### config.mk
export PLATFORM = asap7
export DESIGN_NAME = uart_tx_feeder
export DESIGN_NICKNAME = d
export VERILOG_FILES = /design/src/rtl/uart_pkg.sv /design/src/rtl/sync_fifo.sv /design/src/rtl/uart_tx_feeder.sv
export SDC_FILE = /design/constraint.sdc
export NUM_CORES = 1
export LEC_CHECK = 0
export ABC_CLOCK_PERIOD_IN_PS = 590
export BUFFER_PORTS_ARGS = -buffer_cell BUFx2_ASAP7_75t_R
export CAP_MARGIN = 20
export CORE_MARGIN = 1.5
export CORE_UTILIZATION = 30
export CORNER = BC
export DETAILED_ROUTE_END_ITERATION = 16
export SYNTH_ARGS = -nofsm -noshare
export SYNTH_HDL_FRONTEND = slang
export SYNTH_SLANG_ARGS = --single-unit
### constraint.sdc
# times in ps, capacitances in fF
create_clock -name clk -period 590 [get_ports clk]
set_input_delay 118 -clock clk [delete_from_list [all_inputs] [get_ports clk]]
set_output_delay 118 -clock clk [all_outputs]
set_load 2 [all_outputs]
### src/rtl/uart_pkg.sv
// uart_pkg: shared UART types and default sizes
// Provides tx_feed_state_t plus UART_WIDTH / TX_FIFO_DEPTH defaults.
package uart_pkg;
  typedef enum logic [1:0] {IDLE, LAUNCH, WAIT_BUSY, WAIT_DONE} tx_feed_state_t;
  localparam int UART_WIDTH = 8;
  localparam int TX_FIFO_DEPTH = 16;
endpackage

### src/rtl/sync_fifo.sv
// sync_fifo: single-clock FIFO with registered count/full/empty/almost_full and flush
// Ports: clk, reset (async high); wr_en/wr_data push; rd_en pops; flush empties;
// rd_data is the head entry; full, almost_full, empty, count report fill level.
module sync_fifo import uart_pkg::*; #(
  parameter int WIDTH_SIZE = UART_WIDTH,
  parameter int DEPTH = TX_FIFO_DEPTH,
  parameter int AF_THRESH = 12
) (
  input  logic                    clk,
  input  logic                    reset,
  input  logic                    wr_en,
  input  logic [WIDTH_SIZE-1:0]   wr_data,
  input  logic                    rd_en,
  input  logic                    flush,
  output logic [WIDTH_SIZE-1:0]   rd_data,
  output logic                    full,
  output logic                    almost_full,
  output logic                    empty,
  output logic [$clog2(DEPTH):0]  count
);
  localparam int AW = $clog2(DEPTH);
  localparam int CW = AW + 1;
  logic [WIDTH_SIZE-1:0] r_mem [DEPTH];
  logic [AW-1:0] r_wr_ptr, r_rd_ptr;
  logic [CW-1:0] r_count, w_count_n;
  logic r_full, r_af, r_empty;
  logic w_push, w_pop;
  // full/empty are the registered pre-edge flags, so a write while full is dropped even alongside a pop
  assign w_push = wr_en && !r_full && !flush;
  assign w_pop = rd_en && !r_empty && !flush;
  assign w_count_n = flush ? '0 : r_count + CW'(w_push) - CW'(w_pop);
  assign rd_data = r_mem[r_rd_ptr];
  assign full = r_full;
  assign almost_full = r_af;
  assign empty = r_empty;
  assign count = r_count;
  always_ff @(posedge clk)
    if (w_push) r_mem[r_wr_ptr] <= wr_data;
  always_ff @(posedge clk or posedge reset)
    if (reset) begin
      r_wr_ptr <= '0;
      r_rd_ptr <= '0;
      r_count <= '0;
      r_full <= 1'b0;
      r_af <= 1'b0;
      r_empty <= 1'b1;
    end else begin
      r_wr_ptr <= flush ? '0 : r_wr_ptr + AW'(w_push);
      r_rd_ptr <= flush ? '0 : r_rd_ptr + AW'(w_pop);
      r_count <= w_count_n;
      r_full <= w_count_n == CW'(DEPTH);
      r_af <= w_count_n >= CW'(AF_THRESH);
      r_empty <= w_count_n == '0;
    end
endmodule

### src/rtl/uart_tx_feeder.sv
// uart_tx_feeder: buffers host bytes and launches them one frame at a time into the UART transmitter
// Ports: clk, reset (async high); wr_en/wr_data host writes; flush, clear_ovf controls;
// full, almost_full, empty, count, overflow status; ready from UART; Tx_valid/input_tx to UART.
module uart_tx_feeder import uart_pkg::*; #(
  parameter int WIDTH_SIZE = UART_WIDTH,
  parameter int DEPTH = TX_FIFO_DEPTH,
  parameter int AF_THRESH = 12,
  parameter int BUSY_TIMEOUT = 4
) (
  input  logic                    clk,
  input  logic                    reset,
  input  logic                    wr_en,
  input  logic [WIDTH_SIZE-1:0]   wr_data,
  input  logic                    flush,
  input  logic                    clear_ovf,
  output logic                    full,
  output logic                    almost_full,
  output logic                    empty,
  output logic [$clog2(DEPTH):0]  count,
  output logic                    overflow,
  input  logic                    ready,
  output logic                    Tx_valid,
  output logic [WIDTH_SIZE-1:0]   input_tx
);
  localparam int TW = $clog2(BUSY_TIMEOUT + 1);
  tx_feed_state_t r_state;
  logic [TW-1:0] r_timer;
  logic [WIDTH_SIZE-1:0] r_input_tx, w_head;
  logic r_tx_valid, r_overflow;
  logic w_launch, w_drop;
  assign w_launch = r_state == IDLE && !empty && ready && !flush;
  assign w_drop = wr_en && full && !flush;
  assign Tx_valid = r_tx_valid;
  assign input_tx = r_input_tx;
  assign overflow = r_overflow;
  sync_fifo #(.WIDTH_SIZE(WIDTH_SIZE), .DEPTH(DEPTH), .AF_THRESH(AF_THRESH)) u_fifo (
    .clk(clk), .reset(reset), .wr_en(wr_en), .wr_data(wr_data), .rd_en(w_launch),
    .flush(flush), .rd_data(w_head), .full(full), .almost_full(almost_full),
    .empty(empty), .count(count)
  );
  always_ff @(posedge clk or posedge reset)
    if (reset) begin
      r_state <= IDLE;
      r_timer <= '0;
      r_input_tx <= '0;
      r_tx_valid <= 1'b0;
      r_overflow <= 1'b0;
    end else begin
      r_overflow <= w_drop ? 1'b1 : clear_ovf ? 1'b0 : r_overflow;
      r_tx_valid <= w_launch;
      case (r_state)
        IDLE: if (w_launch) begin
          r_state <= LAUNCH;
          r_input_tx <= w_head;
        end
        LAUNCH: begin
          r_state <= WAIT_BUSY;
          r_timer <= '0;
        end
        // a UART that never drops ready is assumed to have missed or finished the frame
        WAIT_BUSY: if (!ready) r_state <= WAIT_DONE;
          else if (r_timer == TW'(BUSY_TIMEOUT - 1)) r_state <= IDLE;
          else r_timer <= r_timer + TW'(1);
        WAIT_DONE: if (ready) r_state <= IDLE;
        default: r_state <= IDLE;
      endcase
    end
endmodule

==> results of run 1 <==
[final cells by class]
type / count / share of cell area (%)
Tie cell: 31 / 1.14
Tap cell: 140 / 3.45
Multi-Input combinational cell: 519 / 42.8
Clock buffer: 24 / 4.41
Clock inverter: 8 / 0.812
Timing Repair Buffer: 34 / 2.18
Sequential cell: 159 / 41.4
Inverter: 98 / 3.77
[report_power, final]
| part | switching [W] | leakage (nW) | internal [W] |
|---|---|---|---|
| clock | 0.000170 | 5.60 | 0.000258 |
| combinational | 0.000109 | 46.2 | 0.000133 |
| sequential | 0.0000466 | 20.1 | 0.000477 |
[logic make-up (layout without fill, tap and decap cells)]
logic type                 count (synthesis)  after routing  share of synthesized area, %
adders and majority gates                  1              1                         0.186
buffers and inverters                    158            164                          9.08
DFF                                      159            159                          44.7
xor gates and xnor gates                   9              9                          1.31
AOI/OAI and AO/OA                        228            228                          21.1
other                                      1             31                        0.0398
and+or+nand+nor                          281            281                          23.6
[routing by layer]
layer | vias to the layer above | wire length [um] | global-route usage (%) | part of all wire, %
M5 | 0 | 46 | 1.42 | 2.1
M7 | - | 0 | 0 | 0
M1 | 2783 | - | - | -
M4 | 55 | 135 | 1.45 | 6.2
M3 | 286 | 1030 | 10.6 | 47
M6 | 0 | 0 | 0 | 0
M2 | 3943 | 963 | 13.0 | 44
[path summary, 6_finish.rpt]
path                                 endpoint  slack, ps  cells past startpoint          startpoint
max in group asynchronous        u_fifo.empty        413                      2               reset
setup / recovery                  input_tx[6]        254                      7  u_fifo.r_rd_ptr[1]
hold reg to reg            u_fifo.r_mem[9][7]         36                      1  u_fifo.r_mem[9][7]
hold / removal             u_fifo.r_mem[9][7]         36                      1  u_fifo.r_mem[9][7]
min in group asynchronous          r_state[1]         98                      2               reset
setup reg to reg                  input_tx[6]        254                      7  u_fifo.r_rd_ptr[1]
[worst max-delay path, cell delays in order (launching register included)]
cell                     delay (ps)
DFFASRHQNx1_ASAP7_75t_R          39
BUFx3_ASAP7_75t_R                49
INVx1_ASAP7_75t_R                93
BUFx3_ASAP7_75t_R                47
NAND2x1_ASAP7_75t_R               9
OA211x2_ASAP7_75t_R              29
OR4x1_ASAP7_75t_R                31
AO21x1_ASAP7_75t_R               17
[state kept, by name, summed over array words and instances (netlist names), 2 cells and up]
name and flops:
input_tx 8, r_state 2, r_timer 3, u_fifo.count 5
u_fifo.r_mem 128, u_fifo.r_rd_ptr 4, u_fifo.r_wr_ptr 4
[metrics by stage]
stage | cell area (um^2) | worst slack (ps)
global route | 118 | 243
detailed placement | 112 | 208
CTS | 118 | 254
finish | 118 | 254
global placement | 112 | 210
floorplan | 111 | 247
[synthesized netlist by cell type, drive strengths merged]
master     instances
OR3               19
OAI21              6
AOI22              2
DFFASRHQN         31
AOI21              1
TIEHI              1
AO221              1
INV               98
AO31               1
NOR2              94
AND4               5
OR4               10
FA                 1
AND2              16
AO32               9
AND5               5
OA211             63
XNOR2              8
XOR2               1
NAND2            110
NAND3              2
DFFHQN           128
AO21             103
AND3              14
BUF               60
OA21              42
OR5                4
OR2                2
==> impl_metrics.xml, run 1 <==
<?xml version="1.0" encoding="UTF-8"?>
<metrics>
  <group name="timing">
    <metric name="final.min_clock_period" unit="ps">336</metric>
    <metric name="timing.final.max_slew_violations" unit="">0</metric>
    <metric name="slew-limit-headroom" unit="%">36.2</metric>
    <metric name="setup_total_negative_slack" unit="ps">0</metric>
    <metric name="timing.final.hold_violations" unit="">0</metric>
    <metric name="period_share" unit="%">57.0</metric>
    <metric name="holdWs" unit="ps">35.7</metric>
    <metric name="rsz_0062_raised_after_global_routing" unit="">false</metric>
    <metric name="maxClockFrequency" unit="MHz">2970</metric>
    <metric name="fin_skew" unit="ps">4.87</metric>
    <metric name="timing.final.setup_violations" unit="">0</metric>
    <metric name="worst_slew_pin_slew" unit="ps">204</metric>
  </group>
  <group name="power">
    <metric name="static_power_due_to_leakage" unit="nW">72.0</metric>
    <metric name="power-per-cell-area" unit="nW/um^2">10100</metric>
    <metric name="power.ir.vdd_worst" unit="mV">2.67</metric>
    <metric name="finalPower" unit="W">0.00119</metric>
  </group>
  <group name="global_routing">
    <metric name="globalRouteTotalUtil" unit="%">5.43</metric>
    <metric name="first_global_vias" unit="">6087</metric>
    <metric name="grt_remaining_overflow" unit="">0</metric>
    <metric name="grt_pass1_wl" unit="mm">3.30</metric>
    <metric name="pin_count_of_the_biggest_net_entering_global_routing" unit="">60</metric>
  </group>
  <group name="cts">
    <metric name="cts_num_sinks" unit="">159</metric>
    <metric name="cts_htree_levels" unit="">4</metric>
    <metric name="cts_setup_buffers" unit="">0</metric>
    <metric name="clock_tree.root_cell" unit="">BUFx4_ASAP7_75t_R</metric>
    <metric name="clockBufferDepth" unit="">2</metric>
    <metric name="worstSkewPairLatency" unit="ps">64</metric>
    <metric name="clkTransAtPathRegs" unit="ps">13</metric>
    <metric name="tritoncts" unit="">done</metric>
    <metric name="cts.hold.buffers_added" unit="">0</metric>
    <metric name="cts.repair.resized" unit="">0</metric>
    <metric name="tritoncts.num_buffers" unit="">17</metric>
  </group>
  <group name="setup_path">
    <metric name="worst_ep_required_time" unit="ps">647</metric>
    <metric name="timing_worst_setup_path_type" unit="">register to register</metric>
    <metric name="timing.critical_path.to_type" unit="">register</metric>
    <metric name="worst_setup_path_start_kind" unit="">register</metric>
    <metric name="timing.critical_path.arrival" unit="ps">393</metric>
    <metric name="path_max_fanout" unit="">59</metric>
  </group>
  <group name="logic_synthesis">
    <metric name="yosysSeqAreaShare" unit="%">44.7</metric>
    <metric name="syn-mean-instance-area" unit="um^2">0.131</metric>
    <metric name="synth.distinct_cells" unit="">40</metric>
    <metric name="synthesis.yosys.warnings" unit="">1</metric>
    <metric name="syn_inst" unit="">837</metric>
    <metric name="syn-cell-area" unit="um^2">110</metric>
    <metric name="cell_type_contributing_the_most_total_cell_area_after_synthesis" unit="">DFFHQNx1_ASAP7_75t_R</metric>
    <metric name="yosys_register_bits" unit="">159</metric>
    <metric name="netlist.area_leader.share" unit="%">34.0</metric>
    <metric name="synth_area_leaders" unit="">DFFHQNx1_ASAP7_75t_R (34%), DFFASRHQNx1_ASAP7_75t_R (11%), NAND2x1_ASAP7_75t_R (8.7%)</metric>
  </group>
  <group name="placed_design">
    <metric name="numPortBuffers" unit="">31</metric>
    <metric name="gp_routability_congestion" unit="">0.542</metric>
    <metric name="detailed_place_hpwl" unit="mm">1.45</metric>
    <metric name="cells_after_dpl" unit="">981</metric>
  </group>
  <group name="hold_path">
    <metric name="timing.hold.worst.class" unit="">register to register</metric>
  </group>
  <group name="route">
    <metric name="average_detailed_routed_wire_length_per_instance" unit="um">2.15</metric>
    <metric name="drt-pass1-iter-count" unit="">4</metric>
    <metric name="detail_route.iter0.violations" unit="">153</metric>
    <metric name="drt-total-wl" unit="mm">2.17</metric>
    <metric name="drc_errors" unit="">0</metric>
    <metric name="viasPerCell" unit="">6.98</metric>
    <metric name="detailed_route_via_count" unit="">7067</metric>
    <metric name="drt_antenna_net_count" unit="">0</metric>
  </group>
  <group name="layout">
    <metric name="most-common-layout-cells" unit="">DFFHQNx1_ASAP7_75t_R (128), NAND2x1_ASAP7_75t_R (109), AO21x1_ASAP7_75t_R (101)</metric>
    <metric name="areaGrowthSynthToFinish" unit="%">7.87</metric>
    <metric name="fraction_of_layout_instances_using_a_drive_strength_above_1" unit="%">24.4</metric>
    <metric name="ff_latch_area" unit="um^2">49.1</metric>
    <metric name="most_frequent_standard_cell_in_the_layout_excluding_fill_and_tap_cells" unit="">DFFHQNx1_ASAP7_75t_R</metric>
    <metric name="diodes" unit="">0</metric>
    <metric name="multi_input_comb_area" unit="um^2">50.7</metric>
    <metric name="num-nets-final" unit="">875</metric>
    <metric name="final_cells" unit="">1013</metric>
    <metric name="finalCoreUtilization" unit="%">32.8</metric>
    <metric name="nFillCells" unit="">1653</metric>
  </group>
  <group name="die">
    <metric name="die_area" unit="um^2">490</metric>
    <metric name="floorplan.rows" unit="">70</metric>
    <metric name="fp.dieW" unit="um">22.1</metric>
    <metric name="initial_utilization" unit="%">30.4</metric>
    <metric name="io_pins" unit="">32</metric>
    <metric name="dieHeight" unit="um">22.1</metric>
    <metric name="core_region_area" unit="um^2">361</metric>
  </group>
  <group name="run">
    <metric name="timing.max_cap.violations" unit="">0</metric>
  </group>
  <group name="run_status">
    <metric name="status" unit="">completed</metric>
  </group>
</metrics>
No activity file was read; power rests on OpenSTA's default activity.
==> run 2, diff against run 1 <==
--- a/config.mk
+++ b/config.mk
@@ -5,7 +5,7 @@
 export SDC_FILE = /design/constraint.sdc
 export NUM_CORES = 1
 export LEC_CHECK = 0
-export ABC_CLOCK_PERIOD_IN_PS = 590
+export ABC_CLOCK_PERIOD_IN_PS = 330
 export BUFFER_PORTS_ARGS = -buffer_cell BUFx2_ASAP7_75t_R
 export CAP_MARGIN = 20
 export CORE_MARGIN = 1.5
==> constraint.sdc (replaced) <==
# times in ps, capacitances in fF
create_clock -name clk -period 330 [get_ports clk]
set_input_delay 66 -clock clk [delete_from_list [all_inputs] [get_ports clk]]
set_output_delay 66 -clock clk [all_outputs]
set_load 2 [all_outputs]
==> run 2 against run 1 <==
- hold slack got worse by 23 ps
- sequential cell count did not move
- design area increased by 0.87%
- critical path type unchanged
- largest cell class unchanged
==> impl_metrics.xml, run 2 (same netlist as run 1, synthesis figures left out) <==
<?xml version="1.0" encoding="UTF-8"?>
<metrics>
  <group name="cts">
    <metric name="tritoncts.num_buffers" unit="">17</metric>
    <metric name="cts.hold.buffers_added" unit="">0</metric>
    <metric name="clock_tree.root_cell" unit="">BUFx4_ASAP7_75t_R</metric>
    <metric name="worstSkewPairLatency" unit="ps">65</metric>
    <metric name="clockBufferDepth" unit="">2</metric>
    <metric name="clkTransAtPathRegs" unit="ps">12</metric>
    <metric name="cts_setup_buffers" unit="">0</metric>
    <metric name="cts_num_sinks" unit="">159</metric>
    <metric name="cts.repair.resized" unit="">0</metric>
    <metric name="cts_htree_levels" unit="">4</metric>
    <metric name="tritoncts" unit="">done</metric>
  </group>
  <group name="setup_path">
    <metric name="worst_path_most_repeated_cell" unit="">XNOR2x2_ASAP7_75t_R</metric>
    <metric name="r2r-start" unit="">r_state[0]</metric>
    <metric name="r2r.worst_path.cells" unit="">11</metric>
    <metric name="worstReg2RegEnd" unit="">u_fifo.empty</metric>
    <metric name="worst_ep_required_time" unit="ps">381</metric>
    <metric name="timing_worst_setup_path_type" unit="">register to register</metric>
    <metric name="worst-r2r-setup-slack" unit="ps">43</metric>
    <metric name="critical-path-slowest-cell" unit="">DFFASRHQNx1_ASAP7_75t_R</metric>
    <metric name="max_stage_delay" unit="ps">56</metric>
    <metric name="worstPathCellList" unit="">AND4x2 &gt; NAND2x2 &gt; INVx4 &gt; XNOR2x2 &gt; NAND2x1 &gt; FAx1 &gt; XNOR2x2 &gt; XNOR2x2 &gt; OA21x2 &gt; AND3x1 &gt; AO31x2</metric>
    <metric name="timing.critical_path.to_type" unit="">register</metric>
    <metric name="path_max_fanout" unit="">6</metric>
    <metric name="worst_setup_path_start_kind" unit="">register</metric>
    <metric name="timing.critical_path.arrival" unit="ps">338</metric>
  </group>
  <group name="global_routing">
    <metric name="first_global_vias" unit="">6001</metric>
    <metric name="globalRouteTotalUtil" unit="%">5.48</metric>
    <metric name="pin_count_of_the_biggest_net_entering_global_routing" unit="">41</metric>
    <metric name="grt_remaining_overflow" unit="">0</metric>
    <metric name="grt_pass1_wl" unit="mm">3.34</metric>
  </group>
  <group name="route">
    <metric name="drt-total-wl" unit="mm">2.20</metric>
    <metric name="detailed_route_via_count" unit="">7093</metric>
    <metric name="drt-pass1-iter-count" unit="">4</metric>
    <metric name="drt_antenna_net_count" unit="">0</metric>
    <metric name="drc_errors" unit="">0</metric>
    <metric name="average_detailed_routed_wire_length_per_instance" unit="um">2.14</metric>
    <metric name="detail_route.iter0.violations" unit="">168</metric>
    <metric name="viasPerCell" unit="">6.92</metric>
  </group>
  <group name="layout">
    <metric name="areaGrowthSynthToFinish" unit="%">8.81</metric>
    <metric name="diodes" unit="">0</metric>
    <metric name="max_flop_register" unit="">u_fifo.r_mem</metric>
    <metric name="largest_register_ffs" unit="">128</metric>
    <metric name="fraction_of_layout_instances_using_a_drive_strength_above_1" unit="%">25.4</metric>
    <metric name="most-common-layout-cells" unit="">DFFHQNx1_ASAP7_75t_R (128), NAND2x1_ASAP7_75t_R (109), AO21x1_ASAP7_75t_R (101)</metric>
    <metric name="finalCoreUtilization" unit="%">33.1</metric>
    <metric name="postLayoutCellArea" unit="um^2">120</metric>
    <metric name="num-nets-final" unit="">887</metric>
    <metric name="most_frequent_standard_cell_in_the_layout_excluding_fill_and_tap_cells" unit="">DFFHQNx1_ASAP7_75t_R</metric>
  </group>
  <group name="timing">
    <metric name="rsz_0062_raised_after_global_routing" unit="">false</metric>
    <metric name="timing.final.max_slew_violations" unit="">0</metric>
    <metric name="slew-limit-headroom" unit="%">61.4</metric>
    <metric name="worst_slew_pin_slew" unit="ps">124</metric>
    <metric name="fin_skew" unit="ps">5.84</metric>
    <metric name="period_share" unit="%">87.0</metric>
    <metric name="timing.final.hold_violations" unit="">0</metric>
    <metric name="timing.final.setup_violations" unit="">0</metric>
    <metric name="final.min_clock_period" unit="ps">287</metric>
    <metric name="setup_total_negative_slack" unit="ps">0</metric>
    <metric name="maxClockFrequency" unit="MHz">3480</metric>
  </group>
  <group name="die">
    <metric name="die_area" unit="um^2">490</metric>
    <metric name="dieHeight" unit="um">22.1</metric>
    <metric name="io_pins" unit="">32</metric>
    <metric name="fp.dieW" unit="um">22.1</metric>
    <metric name="floorplan.rows" unit="">70</metric>
    <metric name="core_region_area" unit="um^2">361</metric>
    <metric name="initial_utilization" unit="%">30.4</metric>
  </group>
  <group name="placed_design">
    <metric name="placed_cell_area" unit="um^2">113</metric>
    <metric name="detailed_place_hpwl" unit="mm">1.49</metric>
    <metric name="gp_routability_congestion" unit="">0.532</metric>
    <metric name="numPortBuffers" unit="">31</metric>
  </group>
  <group name="run">
    <metric name="timing.max_cap.violations" unit="">0</metric>
  </group>
  <group name="power">
    <metric name="power-per-cell-area" unit="nW/um^2">18000</metric>
    <metric name="static_power_due_to_leakage" unit="nW">73.2</metric>
    <metric name="power.ir.vdd_worst" unit="mV">5.74</metric>
  </group>
  <group name="hold_path">
    <metric name="hold_path_origin" unit="">ready</metric>
    <metric name="hold-path-cell-count" unit="">2</metric>
    <metric name="hold_path_end" unit="">r_state[0]</metric>
    <metric name="timing.hold.worst.class" unit="">input port to register</metric>
  </group>
  <group name="run_status">
    <metric name="status" unit="">completed</metric>
  </group>
</metrics>
## run 2: cell type report
| class | count | area (um^2) |
|---|---|---|
| fill | 1670 | 242 |
| multi-input combinational | 519 | 50.7 |
| sequential | 159 | 49.1 |
| clock buffer | 25 | 5.34 |
| inverter | 98 | 4.46 |
| tap | 140 | 4.08 |
| timing repair buffer | 46 | 3.57 |
| tie | 31 | 1.36 |
| clock inverter | 7 | 0.889 |
## run 2: metrics by stage
stage               instances  setup slack (ps)  total power, W  hold slack [ps]
finish                   1025              42.9         0.00215             12.7
global route             1025              34.1         0.00221             9.21
CTS                      1025              43.2         0.00216             9.14
detailed placement        993              18.3         0.00140             35.7
global placement          993              20.2         0.00140             35.4
floorplan                 867              39.2         0.00132             34.1
## run 2: power by group
group / internal [W] / total, W / switching [W]
Combinational: 0.000242 / 0.000442 / 0.000200
Clock: 0.000468 / 0.000773 / 0.000305
Sequential: 0.000853 / 0.000932 / 0.0000788
## run 2: per-layer routing
layer | global-route usage [%] | up-vias | share of wire, % | wire length [um]
M1 | - | 2806 | - | -
M2 | 13.5 | 3964 | 44 | 969
M3 | 10.6 | 280 | 48 | 1060
M4 | 1.35 | 43 | 5.5 | 121
M5 | 1.34 | 0 | 1.9 | 42
M6 | 0 | 0 | 0 | 0
M7 | 0 | - | 0 | 0
## run 2: worst max path at each step
stage	from	slack (ps)	endpoint	cells after the start
after floorplan	ready	39	u_fifo.empty	11
after global placement	ready	20	u_fifo.empty	12
after detailed placement	ready	18	u_fifo.empty	12
after CTS	r_state[0]	43	u_fifo.empty	11
after global routing	r_state[0]	34	u_fifo.empty	11
final	r_state[0]	43	u_fifo.empty	11
## run 2: critical path, delay by kind of cell, from the launching register on
kind	cells	cell delay [ps]
compound gates	2	32
xor+xnor	3	75
fa+ha+maj	1	26
buf+inv	1	8
flops	1	56
simple gates	4	76
==> run 3, diff against run 2 <==
--- a/config.mk
+++ b/config.mk
@@ -12,6 +12,7 @@
 export CORE_UTILIZATION = 30
 export CORNER = BC
 export DETAILED_ROUTE_END_ITERATION = 16
+export PLACE_DENSITY_LB_ADDON = 0.2
 export SYNTH_ARGS = -nofsm -noshare
 export SYNTH_HDL_FRONTEND = slang
 export SYNTH_SLANG_ARGS = --single-unit
==> run 3 against run 2 <==
- register-to-register slack about the same
- via count up 0.16%
- wire length up 7.3%
- final cell count up 0.20%
- power down 4.5%
- sequential power about the same
- hold slack better by 0.64 ps
- critical path type unchanged
- critical path depth unchanged
- non-clock buffer count up 2
- combinational power down 0.9%
- worst setup slack worse by 0.60 ps
==> impl_metrics.xml, run 3 (same netlist as run 1, synthesis figures left out) <==
<?xml version="1.0" encoding="UTF-8"?>
<metrics>
  <group name="setup_path">
    <metric name="worst_ep_required_time" unit="ps">380</metric>
    <metric name="max_stage_delay" unit="ps">56</metric>
    <metric name="worstReg2RegEnd" unit="">u_fifo.empty</metric>
    <metric name="timing_worst_setup_path_type" unit="">register to register</metric>
    <metric name="r2r.worst_path.cells" unit="">11</metric>
    <metric name="worstPathCellList" unit="">AND4x2 &gt; NAND2x2 &gt; INVx4 &gt; XNOR2x2 &gt; NAND2x1 &gt; FAx1 &gt; XNOR2x2 &gt; XNOR2x2 &gt; OA21x2 &gt; AND3x1 &gt; AO31x2</metric>
    <metric name="path_max_fanout" unit="">6</metric>
    <metric name="critical-path-slowest-cell" unit="">DFFASRHQNx1_ASAP7_75t_R</metric>
    <metric name="worst_setup_path_start_kind" unit="">register</metric>
    <metric name="timing.critical_path.arrival" unit="ps">337</metric>
    <metric name="timing.critical_path.to_type" unit="">register</metric>
    <metric name="worst_path_most_repeated_cell" unit="">XNOR2x2_ASAP7_75t_R</metric>
    <metric name="r2r-start" unit="">r_state[0]</metric>
    <metric name="worst-r2r-setup-slack" unit="ps">42</metric>
  </group>
  <group name="power">
    <metric name="power.ir.vdd_worst" unit="mV">4.54</metric>
    <metric name="power-per-cell-area" unit="nW/um^2">17300</metric>
    <metric name="static_power_due_to_leakage" unit="nW">72.7</metric>
    <metric name="finalPower" unit="W">0.00205</metric>
  </group>
  <group name="layout">
    <metric name="areaGrowthSynthToFinish" unit="%">8.03</metric>
    <metric name="largest_register_ffs" unit="">128</metric>
    <metric name="nFillCells" unit="">1725</metric>
    <metric name="max_flop_register" unit="">u_fifo.r_mem</metric>
    <metric name="postLayoutCellArea" unit="um^2">119</metric>
    <metric name="most-common-layout-cells" unit="">DFFHQNx1_ASAP7_75t_R (128), NAND2x1_ASAP7_75t_R (109), AO21x1_ASAP7_75t_R (101)</metric>
    <metric name="most_frequent_standard_cell_in_the_layout_excluding_fill_and_tap_cells" unit="">DFFHQNx1_ASAP7_75t_R</metric>
    <metric name="diodes" unit="">0</metric>
    <metric name="num-nets-final" unit="">889</metric>
    <metric name="fraction_of_layout_instances_using_a_drive_strength_above_1" unit="%">25.6</metric>
    <metric name="finalCoreUtilization" unit="%">32.8</metric>
  </group>
  <group name="placed_design">
    <metric name="gp_routability_congestion" unit="">0.529</metric>
    <metric name="detailed_place_hpwl" unit="mm">1.54</metric>
    <metric name="placed_cell_area" unit="um^2">114</metric>
    <metric name="numPortBuffers" unit="">31</metric>
  </group>
  <group name="route">
    <metric name="detailed_route_via_count" unit="">7104</metric>
    <metric name="drt-pass1-iter-count" unit="">4</metric>
    <metric name="viasPerCell" unit="">6.92</metric>
    <metric name="drc_errors" unit="">0</metric>
    <metric name="drt-total-wl" unit="mm">2.36</metric>
    <metric name="detail_route.iter0.violations" unit="">127</metric>
    <metric name="drt_antenna_net_count" unit="">0</metric>
    <metric name="average_detailed_routed_wire_length_per_instance" unit="um">2.29</metric>
  </group>
  <group name="hold_path">
    <metric name="timing.hold.worst.class" unit="">input port to register</metric>
    <metric name="hold_path_origin" unit="">ready</metric>
    <metric name="hold_path_end" unit="">r_state[0]</metric>
    <metric name="hold-path-cell-count" unit="">2</metric>
  </group>
  <group name="timing">
    <metric name="period_share" unit="%">87.2</metric>
    <metric name="timing.final.setup_violations" unit="">0</metric>
    <metric name="fin_skew" unit="ps">4.55</metric>
    <metric name="worst_slew_pin_slew" unit="ps">130</metric>
    <metric name="final.min_clock_period" unit="ps">288</metric>
    <metric name="maxClockFrequency" unit="MHz">3480</metric>
    <metric name="rsz_0062_raised_after_global_routing" unit="">false</metric>
    <metric name="timing.final.hold_violations" unit="">0</metric>
    <metric name="timing.final.max_slew_violations" unit="">0</metric>
    <metric name="slew-limit-headroom" unit="%">59.4</metric>
    <metric name="setup_total_negative_slack" unit="ps">0</metric>
    <metric name="holdWs" unit="ps">13.3</metric>
  </group>
  <group name="cts">
    <metric name="clock_tree.root_cell" unit="">BUFx4_ASAP7_75t_R</metric>
    <metric name="tritoncts.num_buffers" unit="">17</metric>
    <metric name="cts.repair.resized" unit="">0</metric>
    <metric name="cts.hold.buffers_added" unit="">0</metric>
    <metric name="clockBufferDepth" unit="">2</metric>
    <metric name="clkTransAtPathRegs" unit="ps">13</metric>
    <metric name="cts_num_sinks" unit="">159</metric>
    <metric name="cts_htree_levels" unit="">4</metric>
    <metric name="tritoncts" unit="">done</metric>
    <metric name="cts_setup_buffers" unit="">0</metric>
    <metric name="worstSkewPairLatency" unit="ps">64</metric>
  </group>
  <group name="die">
    <metric name="die_area" unit="um^2">490</metric>
    <metric name="fp.dieW" unit="um">22.1</metric>
    <metric name="io_pins" unit="">32</metric>
    <metric name="initial_utilization" unit="%">30.4</metric>
    <metric name="floorplan.rows" unit="">70</metric>
    <metric name="core_region_area" unit="um^2">361</metric>
    <metric name="dieHeight" unit="um">22.1</metric>
  </group>
  <group name="global_routing">
    <metric name="first_global_vias" unit="">6277</metric>
    <metric name="globalRoutem2Util" unit="%">14.5</metric>
    <metric name="m4_track_usage_gr" unit="%">1.42</metric>
    <metric name="grt_remaining_overflow" unit="">0</metric>
    <metric name="grt_pass1_wl" unit="mm">3.52</metric>
    <metric name="globalRouteTotalUtil" unit="%">5.88</metric>
    <metric name="grt.m3_usage" unit="%">11.2</metric>
    <metric name="busiest_layer" unit="">M2</metric>
    <metric name="pin_count_of_the_biggest_net_entering_global_routing" unit="">59</metric>
  </group>
  <group name="run">
    <metric name="timing.max_cap.violations" unit="">0</metric>
  </group>
  <group name="run_status">
    <metric name="status" unit="">completed</metric>
  </group>
</metrics>
[run 3: changes by cell type in the layout (fill, tap and decap cells not counted), sizes merged]
cell / before / now
BUF: 71 / 77
INV: 104 / 101
CKINVDC: 1 / 0
[run 3: where the power goes]
group	internal (W)	switching [W]	total [W]
clock network	0.000402	0.000278	0.000680
registers	0.000854	0.0000792	0.000933
logic	0.000242	0.000196	0.000438
total	0.00150	0.000553	0.00205
[run 3: layout make-up]
class | instances | area, um^2 | share of cell area, %
timing repair buffer | 48 | 3.81 | 3.21
inverter | 98 | 4.46 | 3.76
sequential | 159 | 49.1 | 41.4
tie | 31 | 1.36 | 1.14
clock inverter | 3 | 0.248 | 0.209
tap | 140 | 4.08 | 3.44
multi-input combinational | 519 | 50.7 | 42.8
clock buffer | 29 | 4.88 | 4.12
[run 3: worst max-delay path by stage]
| stage | start | end | slack (ps) | depth (start not counted) |
|---|---|---|---|---|
| floorplan | ready | u_fifo.empty | 39 | 11 |
| global placement | ready | u_fifo.empty | 19 | 12 |
| detailed placement | ready | u_fifo.empty | 18 | 12 |
| CTS | r_state[0] | u_fifo.empty | 43 | 11 |
| global route | r_state[0] | u_fifo.empty | 34 | 11 |
| finish | r_state[0] | u_fifo.empty | 42 | 11 |
[run 3: stage by stage]
| step | std cells | setup slack, ps |
|---|---|---|
| after floorplan | 867 | 39.2 |
| after detailed placement | 995 | 18.2 |
| final | 1027 | 42.3 |
| after CTS | 1027 | 42.9 |
| after global placement | 995 | 19.2 |
| after global routing | 1027 | 33.8 |
[run 3: per-layer routing]
metal  wire length, um  vias to the layer above
M1                   -                     2810
M2                1080                     4020
M3                1110                      236
M4                 123                       38
M5                  45                        0
M6                   0                        0
M7                   0                        -
[run 3: worst max-delay path: cells and delay by family (launching register included)]
| kind | cells | cell delay (ps) |
|---|---|---|
| AO/OA/AOI/OAI | 2 | 33 |
| buffers and inverters | 1 | 8 |
| XOR/XNOR | 3 | 75 |
| adder cells (fa/ha/maj) | 1 | 25 |
| flip-flops | 1 | 56 |
| AND/OR/NAND/NOR | 4 | 76 |
